$ cat src/rtl/sync_sched.sv
// sync_sched: sequences the transmit phase, then the receive phase, of the
// inter-FPGA sync datapath. The two phases share one AFPGA address bus, so
// at most one of them owns it at a time, and a guard gap of unowned cycles
// separates them. The block also watches each wait for a hang and latches a
// fault.
// Optional statistics counters are built only when SYNC_SCHED_STAT_EN is
// defined; otherwise overrun_cnt and cycle_cnt are tied to zero.
// Every output comes straight from a flop, loaded from the next-state decode.
module sync_sched #(
    parameter int GUARD_CYC = 4,   // unowned cycles between phases, 1..15
    parameter int TIMEOUT_W = 12   // a wait times out after 2^TIMEOUT_W-1 cycles
) (
    input  logic        clk,
    input  logic        reset,
    input  logic        cycle_start,
    input  logic        rx_frame_valid,
    input  logic [1:0]  btoa_sel,
    input  logic        trans_done,
    input  logic        recv_done,
    input  logic        fault_clr,
    output logic        sync_trans_en,
    output logic        sync_recv_en,
    output logic [1:0]  sync_Btoa_en,
    output logic [1:0]  afpga_owner,
    output logic        tx_ready,
    output logic        busy,
    output logic        timeout_err,
    output logic        fault,
    output logic [7:0]  overrun_cnt,
    output logic [15:0] cycle_cnt
);

    typedef enum logic [2:0] {
        S_IDLE, S_T_START, S_T_WAIT, S_G1, S_R_START, S_R_WAIT, S_G2, S_FAULT
    } state_t;

    localparam logic [3:0]           GUARD_LAST = 4'(GUARD_CYC - 1);
    // The counter reaches all-ones on the edge that ends this count.
    localparam logic [TIMEOUT_W-1:0] TO_LAST    = TIMEOUT_W'((1 << TIMEOUT_W) - 2);

    state_t               r_state;
    state_t               w_next;
    logic                 w_timeout;
    logic                 w_tx_done;
    logic [3:0]           r_gcnt;
    logic [TIMEOUT_W-1:0] r_tcnt;
    logic                 r_rx_pend;
    logic [1:0]           r_dir_q;

    // State register.
    always_ff @(posedge clk) begin
        // NOTE: every flop is updated with <= so all of them sample the
        // pre-edge values and the block order does not matter.
        if (reset) r_state <= S_IDLE;
        else       r_state <= w_next;
    end

    // Next-state logic with the done, guard and timeout decisions.
    always_comb begin
        // NOTE: defaults first, so no path leaves a signal unassigned and
        // no latch is inferred.
        w_next    = r_state;
        w_timeout = 1'b0;
        w_tx_done = 1'b0;
        case (r_state)
            S_IDLE:    if (cycle_start) w_next = S_T_START;
            S_T_START: begin
                w_next    = trans_done ? S_G1 : S_T_WAIT;
                w_tx_done = trans_done;
            end
            S_T_WAIT: begin
                if (trans_done) begin
                    w_next    = S_G1;
                    w_tx_done = 1'b1;
                end else if (r_tcnt == TO_LAST) begin
                    w_next    = S_FAULT;
                    w_timeout = 1'b1;
                end
            end
            S_G1: begin
                if (r_gcnt == GUARD_LAST) w_next = r_rx_pend ? S_R_START : S_IDLE;
            end
            S_R_START: w_next = recv_done ? S_G2 : S_R_WAIT;
            S_R_WAIT: begin
                if (recv_done) begin
                    w_next = S_G2;
                end else if (r_tcnt == TO_LAST) begin
                    w_next    = S_FAULT;
                    w_timeout = 1'b1;
                end
            end
            S_G2:      if (r_gcnt == GUARD_LAST) w_next = S_IDLE;
            S_FAULT:   if (fault_clr) w_next = S_IDLE;
            default:   w_next = S_IDLE;
        endcase
    end

    // Phase bookkeeping and registered outputs, loaded from the next state.
    always_ff @(posedge clk) begin
        if (reset) begin
            r_gcnt        <= '0;
            r_tcnt        <= '0;
            r_rx_pend     <= 1'b0;
            r_dir_q       <= 2'b00;
            sync_trans_en <= 1'b0;
            sync_recv_en  <= 1'b0;
            sync_Btoa_en  <= 2'b00;
            afpga_owner   <= 2'b00;
            tx_ready      <= 1'b0;
            busy          <= 1'b0;
            timeout_err   <= 1'b0;
            fault         <= 1'b0;
        end else begin
            r_gcnt <= ((r_state == S_G1 || r_state == S_G2) && w_next == r_state)
                      ? r_gcnt + 4'd1 : 4'd0;
            // Held at zero in the start states, so each wait begins from zero.
            r_tcnt <= (r_state == S_T_WAIT || r_state == S_R_WAIT)
                      ? r_tcnt + TIMEOUT_W'(1) : '0;
            // A new frame beats the clear, so it is serviced next control cycle.
            if (rx_frame_valid)          r_rx_pend <= 1'b1;
            else if (r_state == S_R_START) r_rx_pend <= 1'b0;
            if (r_state == S_IDLE && cycle_start) r_dir_q <= btoa_sel;

            sync_trans_en <= (w_next == S_T_START);
            sync_recv_en  <= (w_next == S_R_START);
            afpga_owner   <= (w_next == S_T_START || w_next == S_T_WAIT) ? 2'b01 :
                             (w_next == S_R_START || w_next == S_R_WAIT) ? 2'b10 : 2'b00;
            sync_Btoa_en  <= (w_next == S_R_START || w_next == S_R_WAIT) ? r_dir_q : 2'b00;
            tx_ready      <= w_tx_done;
            busy          <= (w_next != S_IDLE);
            timeout_err   <= w_timeout;
            if (w_timeout)                           fault <= 1'b1;
            else if (r_state == S_FAULT && fault_clr) fault <= 1'b0;
        end
    end

`ifdef SYNC_SCHED_STAT_EN
    logic [7:0]  r_overrun_cnt;
    logic [15:0] r_cycle_cnt;
    logic        w_cycle_done;

    assign w_cycle_done = (r_state == S_G1 || r_state == S_G2) && (w_next == S_IDLE);

    // Overrun count saturates; completed-cycle count wraps.
    always_ff @(posedge clk) begin
        if (reset) begin
            r_overrun_cnt <= 8'd0;
            r_cycle_cnt   <= 16'd0;
        end else begin
            if (cycle_start && r_state != S_IDLE && r_overrun_cnt != 8'hFF)
                r_overrun_cnt <= r_overrun_cnt + 8'd1;
            if (w_cycle_done) r_cycle_cnt <= r_cycle_cnt + 16'd1;
        end
    end

    assign overrun_cnt = r_overrun_cnt;
    assign cycle_cnt   = r_cycle_cnt;
`else
    assign overrun_cnt = 8'd0;
    assign cycle_cnt   = 16'd0;
`endif

endmodule

$ cat config.mk
export PLATFORM = ihp-sg13g2
export DESIGN_NAME = sync_sched
export DESIGN_NICKNAME = d
export VERILOG_FILES = /design/src/rtl/sync_sched.sv
export SDC_FILE = /design/constraint.sdc
export NUM_CORES = 1
export LEC_CHECK = 0
export BUFFER_PORTS_ARGS = -buffer_cell sg13g2_buf_2
export CORE_MARGIN = 20
export CORE_UTILIZATION = 40
export CTS_CLUSTER_DIAMETER = 100
export CTS_CLUSTER_SIZE = 7
export DETAILED_ROUTE_END_ITERATION = 8
export MAX_ROUTING_LAYER = Metal4
export PLACE_DENSITY_LB_ADDON = 0.3
export SLEW_MARGIN = 20
export SYNTH_ARGS = -nofsm -noshare
export SYNTH_HDL_FRONTEND = slang
export SYNTH_SLANG_ARGS = --single-unit
$ cat constraint.sdc
create_clock -name clk -period 1.65 [get_ports clk]
set_clock_uncertainty 0.05 [all_clocks]
set_input_delay 0.33 -clock clk [delete_from_list [all_inputs] [get_ports clk]]
set_output_delay 0.33 -clock clk [all_outputs]
set_load 0.01 [all_outputs]
* Word-level counts from Yosys, hierarchy flattened
Cells that the tools add are included.
** Word-level totals
- Output and inout bits :: 34
- Bits in registers :: 32
- Memory bits (writable) :: 0
- ROM bits :: 0
- Logic and storage cells :: 71
- Memories :: 0
- Bits in latches :: 0
** Cells by class
- Add/subtract/negate cells :: 2
- Divide/modulo/power cells :: 0
- Order comparisons :: 0
- Bitwise logic cells :: 3
- $mul :: 0
- Reductions and logical operators :: 15
- Equality and inequality tests :: 14
- Multiplexer cells :: 23
- Shift operators :: 0
** Operator list (number)
- two-way mux 3 bit :: 8
- one-hot mux 3 bit (8 select lines) :: 1
- == test 3 bit, second input constant :: 6
- adder 12 x 1 -> 12 bit, second input constant :: 1
- == test 12 bit, second input constant :: 1
- two-way mux 1 bit :: 10
- == test 3 x 2 -> 1 bit, second input constant :: 3
- OR reduction 2 bit :: 4
- == test 3 x 1 -> 1 bit, second input constant :: 2
- adder 4 x 1 -> 4 bit, second input constant :: 1
- == test 4 x 2 -> 1 bit, second input constant :: 1
- logical OR 1 bit :: 4
- two-way mux 2 bit :: 2
- one-hot mux 1 bit (2 select lines) :: 2
- nonzero test 2 bit :: 2
- == test 3 bit :: 1
- logical AND 1 bit :: 3
- zero test 3 bit :: 1
- inverter 1 bit :: 3
- nonzero test 3 bit :: 1

* Longest topological paths before layout
Gate-level depths: netlist of run 1.
- Depth in word-level cells :: 8
- Mapped depth :: 7
- Mapped depth without buffers :: 6

* Worst setup path after synthesis of run 1
No wires, ideal clock.
- Kind :: input to register
- Start :: in cycle_start
- End :: reg afpga_owner[0]
- Data arrival time :: 0.967 ns
- Slack :: 0.510 ns
- Buffers on the path :: 0
- Stages on the path :: 5
- Cell sequence :: mux2_1 > a221oi_1 > nand3_1 > or3_1 > a21oi_2
** On the way
- Word-level cells in the longest chain between the ends :: 5
** RTL lines
- from (decl) :: line 15 : input logic cycle_start,
- two-way mux 3 bit * :: line 66 : S_IDLE: if (cycle_start) w_next = S_T_START;
- one-hot mux 3 bit (8 select lines) * :: line 65 : case (r_state)
- == test 3 x 1 -> 1 bit / == test 3 x 2 -> 1 bit (equally long branches) :: line 126 : afpga_owner <= (w_next == S_T_START || w_next == S_T_WAIT) ? 2'b01 :
- logical OR 1 bit * :: line 126
- two-way mux 1 bit * :: line 126
- to (signal assigned) :: line 126
- to (decl) :: line 24 : output logic [1:0] afpga_owner,
Every way passes the cells marked *; elsewhere a longest branch is shown, timed or not.
A chain may end at the register's enable or synchronous reset.

* Worst setup path after layout of run 1
- Start :: reg r_state[0]
- End :: reg afpga_owner[1]
** On the way
- Word-level cells in the longest chain between the ends :: 6
** RTL lines
- from (decl) :: line 41 : state_t r_state;
- from (signal assigned) :: line 55 : else r_state <= w_next;
- two-way mux 3 bit :: line 75, 87
- two-way mux 3 bit (on tied branches) :: line 85, 72
- one-hot mux 3 bit (8 select lines) * :: line 65
- == test 3 bit, or another cell as far along :: line 127 : (w_next == S_R_START || w_next == S_R_WAIT) ? 2'b10 : 2'b00;
- logical OR 1 bit (on tied branches) :: line 127, 126
- two-way mux 2 bit / OR reduction 2 bit (equally long branches)
Marks and branches as above.

==> qor.txt, run 1 <==
Via density: 5.024
First-pass detailed-route iteration total: 4
Outcome: finished clean
Die H: 128.6 um
Startpoint Class: register
Fmax: 0.7125 GHz
Area grow syn2layout: 15.31%
Final Non-Filler Cells: 251
Total CTS buffers: 9
Final ANT Viol Nets: 0
Leakage: 239.0 nW
Start point of the critical path: r_state[0]$_SDFF_PP0_
Max Cap Violations: 0
Nature of the critical path endpoint: register
Critical path capture point: afpga_owner[1]$_SDFF_PP0_
DRC errors left: 0
Hold Path Class: in2reg
YS warnings: 1
Setup bufs post-CTS: 0
RR Startpoint: r_state[0]$_SDFF_PP0_
First-pass GRT wire length: 8.100 mm
PostCTS Resize Cnt: 0
Final setup margin: 246.6 ps
Count of final setup violators: 0
DRT Wirelength: 5.194 mm
Worst r2r path cells: 7
Final Hold Vio Count: 0
Filler cells: 457
Fraction of layout cells with a size suffix above 1: 14.34%
Slew Viols, Final: 0
Die ar.: 16540 um2
Initial antenna violation count: 0
Slew HR: 86.63%
R2r setup slk: 250 ps
Post-DP Area: 3491 um2
Yosys cell types: 34
Via count: 1261
NumNets Final: 262
Routability Congestion: 0.6363
Final cycle utilization of the critical path: 85.06%
Synthesized area: 3141 um2
Area of the core: 7345 um2
Tapcells: 0
Flops & latches, synth: 32
Worst VDD drop: 2.670 mV
CP required: 1700 ps
Post-Place Worst Slack: 252.3 ps
# clock sinks: 32
# rows: 22
Iteration-0 DRC Markers: 47
Max-fanout violation count: 0
Clock H-tree levels: 3
Clk buf depth: 2
RSZ-0062 raised after global routing: no
Root buffer cell: buf_4
# hold bufs at CTS: 0
PD cells: 463.4 nW/um2
Inst Count DP: 242
Setup TNS: 0 ps
Port Buf Inserts: 18
Min-delay src: reset
Worst-path clk slew: 40 ps
Design area: 3622 um2
RR Endpoint: afpga_owner[1]$_SDFF_PP0_
Top_reg_cell synth: dfrbpq_1
Synthesized area per cell: 16.27 um2
Die Width: 128.6 um
Synthesized netlist cell count: 193
Fin crit period: 1403 ps
Worst Path Arrival: 1460 ps
Total Power: 1.678 mW
Initial Util: 42.76%
Critical path type: reg2reg
I/O Pins: 43
Skew-Pair Late Insertion Delay: 230 ps
Final HPWL DP: 4.150 mm
Sequential area share after synthesis: 49.91%
Wirelength per Cell: 20.69 um
Tightest Pin Transition: 335.3 ps
CTS tree: built
Gr ovfl total: 0
N_diodes: 0
Pin count of the biggest net entering global routing: 9
GRT Util Overall: 6.510%
CP Max Fanout: 8
Vias in the first global route: 1330
worst min path at each step:
stage,endpoint,slack (ps),depth (start not counted)
2_1_floorplan,r_gcnt[0]$_SDFF_PP0_,230,1
3_3_place_gp,fault$_SDFFE_PP0P_,230,2
3_5_place_dp,fault$_SDFFE_PP0P_,230,2
4_1_cts,r_rx_pend$_SDFFE_PP0P_,210,2
5_1_grt,r_rx_pend$_SDFFE_PP0P_,200,2
6_report,r_rx_pend$_SDFFE_PP0P_,210,2
synth_stat cells, types with 2 or more instances:
master / count / share of area, %
a21oi_1: 6 / 1.7
xor2_1: 9 / 4.2
nor4_1: 3 / 1.0
nand2_2: 2 / 0.69
nand2b_1: 3 / 0.87
nand4_1: 3 / 1.0
and2_1: 10 / 2.9
inv_1: 9 / 1.6
nor2_1: 27 / 6.2
xnor2_1: 6 / 2.8
nor3_1: 2 / 0.58
a21o_1: 5 / 2.0
nand2_1: 4 / 0.92
a221oi_1: 4 / 1.8
nor2b_1: 2 / 0.58
or3_1: 2 / 0.81
nand3b_1: 2 / 0.81
a21oi_2: 2 / 0.92
nand2b_2: 2 / 0.92
dfrbpq_1: 32 / 50
buf_1: 25 / 5.8
nand3_1: 10 / 2.9
o21ai_1: 8 / 2.3
buf_4: 3 / 1.4
mux2_1: 3 / 1.7
power by group:
group / total, mW / internal [mW] / switching (mW)
Sequential: 1.12 / 1.10 / 0.0186
Clock: 0.376 / 0.199 / 0.177
Combinational: 0.186 / 0.0780 / 0.108
worst max-delay path, stage by stage (launching register included):
cell	delay, ps
dfrbpq_1	240
buf_1	200
nand2_2	100
a21oi_1	80
o21ai_1	90
a21o_1	130
a221oi_1	220
a21o_1	160
cell type report:
| class | instances | area, um2 | share of cell area [%] |
|---|---|---|---|
| Clock buffer | 9 | 130.6 | 3.607 |
| Inverter | 9 | 48.99 | 1.353 |
| Multi-Input combinational cell | 121 | 1261 | 34.82 |
| Sequential cell | 32 | 1568 | 43.29 |
| Tie cell | 56 | 406.4 | 11.22 |
| Timing Repair Buffer | 24 | 206.8 | 5.711 |
layer usage:
metal	routed length (um)	global-route usage, %	share of wire (%)	up-vias
Metal1	-	-	-	707
Metal2	2809	11.90	54	540
Metal3	2295	7.367	44	14
Metal4	89	0	1.7	0
Metal5	0	-	0	-
logic make-up (layout without fill, tap and decap cells):
group / Yosys count / count (layout) / share of synthesized area [%]
AO/OA/AOI/OAI: 25 / 25 / 8.839
XOR/XNOR: 15 / 15 / 6.932
buffers and inverters: 38 / 42 / 9.474
flip-flops: 32 / 32 / 49.91
multiplexers: 3 / 3 / 1.733
other: 2 / 56 / 0.4622
AND/OR/NAND/NOR: 78 / 78 / 22.65
through the flow:
stage	hold slack [ps]	util, %
final	207.9	49.31
after global routing	204.9	49.31
after CTS	205.7	49.31
after detailed placement	233.5	47.53
after global placement	234.9	47.53
after floorplan	230.7	-
placed cells by master, fill, tap and decap left out, types with 2 or more instances in the layout:
cell / instances
nand3b_1: 2
a21o_1: 5
o21ai_1: 8
nand2b_1: 3
dfrbpq_1: 32
xnor2_1: 6
nand2_2: 2
a21oi_1: 6
a21oi_2: 2
buf_4: 9
nand2_1: 4
nor4_1: 3
or3_1: 2
nand4_1: 3
buf_2: 18
mux2_1: 3
and2_1: 10
nor2_1: 27
nand3_1: 10
nor3_1: 2
nand2b_2: 2
inv_1: 9
tielo: 24
a221oi_1: 4
buf_1: 6
tiehi: 32
xor2_1: 9
nor2b_1: 2
flip-flops by register name (all words and copies together), names as in the netlist:
register       count
afpga_owner        2
busy               1
fault              1
r_dir_q            2
r_gcnt             4
r_rx_pend          1
r_state            3
r_tcnt            12
sync_Btoa_en       2
sync_recv_en       1
sync_trans_en      1
timeout_err        1
tx_ready           1
(Power assumes the default switching activity.)
==> run 2, diff against run 1 <==
ABC_CLOCK_PERIOD_IN_PS = 1650   (was unset)
MAX_ROUTING_LAYER = unset   (was Metal4)
==> qor.txt, run 2 (synthesis gave the netlist of run 1 again) <==
Outcome: finished clean
DRT Metal2 WL: 2.852 mm (+1.5%)
Sw Share: 18.15% (+0.055 points)
Die Width: 128.6 um (unchanged)
P_int: 1.374 mW (about the same)
Hold Path Sink: r_rx_pend$_SDFFE_PP0P_
Slew HR: 87.12% (+0.49 points)
Max-fanout violation count: 0 (unchanged)
CTS tree: built
Metal3 wire len: 2.254 mm (-1.8%)
N_diodes: 0 (unchanged)
PostCTS Resize Cnt: 0 (unchanged)
Fin crit period: 1416 ps (+12.32 ps)
Gr ovfl total: 0 (unchanged)
First-pass detailed-route iteration total: 4 (unchanged)
Min-delay src: reset
GRT Util Overall: 4.713% (-1.8 points)
Clk buf depth: 2 (unchanged)
Combinational power share: 11.1% (about the same)
RR Startpoint: r_state[0]$_SDFF_PP0_
Inst Count DP: 242 (unchanged)
PD cells: 463.7 nW/um2 (about the same)
Die ar.: 16540 um2 (unchanged)
Pin count of the biggest net entering global routing: 9 (unchanged)
CP required: 1700 ps (about the same)
Startpoint Class: register
Leading cell types in the layout, fill and taps excluded: dfrbpq_1, tiehi, nor2_1
Sequential power share: 66.5% (about the same)
Initial Util: 42.76% (unchanged)
Area of the core: 7345 um2 (unchanged)
DRC errors left: 0 (unchanged)
Worst r2r path cells: 7 (unchanged)
First-pass GRT wire length: 8.107 mm (about the same)
WL Metal4: 77 um (-13%)
Leakage: 239.0 nW (unchanged)
Die H: 128.6 um (unchanged)
Final HPWL DP: 4.150 mm (unchanged)
Worst-path clk slew: 40 ps (about the same)
Via density: 4.992 (-0.63%)
# hold bufs at CTS: 0 (unchanged)
I/O Pins: 43 (unchanged)
Number of flip-flops under the largest register name: 12 (unchanged)
Clock H-tree levels: 3 (unchanged)
Port Buf Inserts: 18 (unchanged)
Tapcells: 0 (unchanged)
Nature of the critical path endpoint: register
R2r setup slk: 230 ps (about the same)
Skew-Pair Late Insertion Delay: 230 ps (about the same)
RR Endpoint: afpga_owner[1]$_SDFF_PP0_
P_sw: 0.3048 mW (+0.37%)
Final cycle utilization of the critical path: 85.80% (+0.75 points)
# clock sinks: 32 (unchanged)
Setup TNS: 0 ps (unchanged)
Via count: 1253 (-0.63%)
Fmax: 0.7063 GHz (-0.87%)
Initial antenna violation count: 0 (unchanged)
Clock power frac: 22.4% (about the same)
Count of final setup violators: 0 (unchanged)
Worst Path Arrival: 1470 ps (about the same)
Slew Viols, Final: 0 (unchanged)
Total Power: 1.679 mW (about the same)
Vias in the first global route: 1325 (-0.38%)
Hold Path Class: in2reg
DRT Wirelength: 5.184 mm (-0.19%)
Final ANT Viol Nets: 0 (unchanged)
Setup bufs post-CTS: 0 (unchanged)
Post-DP Area: 3491 um2 (unchanged)
Iteration-0 DRC Markers: 40 (-15%)
Critical path type: reg2reg
Total CTS buffers: 9 (unchanged)
Tightest Pin Transition: 323.0 ps (-12.34 ps)
Reg with most FFs: r_tcnt
Design area: 3622 um2 (unchanged)
NumNets Final: 262 (unchanged)
RSZ-0062 raised after global routing: no
Hold depth: 2 (unchanged)
Fraction of layout cells with a size suffix above 1: 14.34% (unchanged)
Routability Congestion: 0.5144 (-19%)
Area grow syn2layout: 15.31% (unchanged)
Wirelength per Cell: 20.65 um (-0.19%)
Worst VDD drop: 2.670 mV (about the same)
CP Max Fanout: 8 (unchanged)
Max Cap Violations: 0 (unchanged)
Final Hold Vio Count: 0 (unchanged)
Biggest regs: r_tcnt: 12 flops, r_gcnt: 4 flops, r_state: 3 flops
Root buffer cell: buf_4
# rows: 22 (unchanged)
Final Non-Filler Cells: 251 (unchanged)
Filler cells: 457 (unchanged)
[run 2: worst max-delay path by stage]
stage	start	end	slack (ps)	cells past startpoint
floorplan	cycle_start	afpga_owner[0]$_SDFF_PP0_	510	5
global placement	trans_done	afpga_owner[0]$_SDFF_PP0_	290	6
detailed placement	trans_done	afpga_owner[0]$_SDFF_PP0_	250	6
CTS	r_state[0]$_SDFF_PP0_	afpga_owner[1]$_SDFF_PP0_	250	7
global route	r_state[1]$_SDFF_PP0_	r_tcnt[11]$_SDFF_PP0_	170	7
finish	r_state[0]$_SDFF_PP0_	afpga_owner[1]$_SDFF_PP0_	230	7
[run 2: per-layer routing]
layer   global-route usage, %  share of wire [%]  vias up
Metal1                      -                  -      705
Metal2                  11.93                 55      532
Metal3                  7.455                 43       16
Metal4                      0                1.5        0
Metal5                      0                  0        -
[run 2: cell type report]
class	count	area [um2]	share of cell area [%]
multi-input combinational	121	1261	34.82
clock buffer	9	130.6	3.607
sequential	32	1568	43.29
timing repair buffer	24	206.8	5.711
tie	56	406.4	11.22
inverter	9	48.99	1.353
[run 2: power by group through the flow]
| stage | registers [mW] | logic (mW) | clock network [mW] |
|---|---|---|---|
| after detailed placement | 1.13 | 0.183 | 0 |
| after global routing | 1.12 | 0.208 | 0.420 |
| final | 1.12 | 0.186 | 0.377 |
| after CTS | 1.12 | 0.183 | 0.389 |
| after floorplan | 1.12 | 0.159 | 0 |
| after global placement | 1.13 | 0.181 | 0 |
[run 2: critical path: stages, from the launching register on]
cell	delay, ps
dfrbpq_1	240
buf_1	190
nand2_2	100
a21oi_1	80
o21ai_1	100
a21o_1	140
a221oi_1	220
a21o_1	160
[run 2: per-stage QoR]
step                utilization [%]  setup WS, ps  hold WS, ps
CTS                           49.31         251.2        205.7
detailed placement            47.53         252.3        233.5
global placement              47.53         293.1        234.9
finish                        49.31         234.2        205.5
global route                  49.31         166.1        202.8
floorplan                         -         510.0        230.7
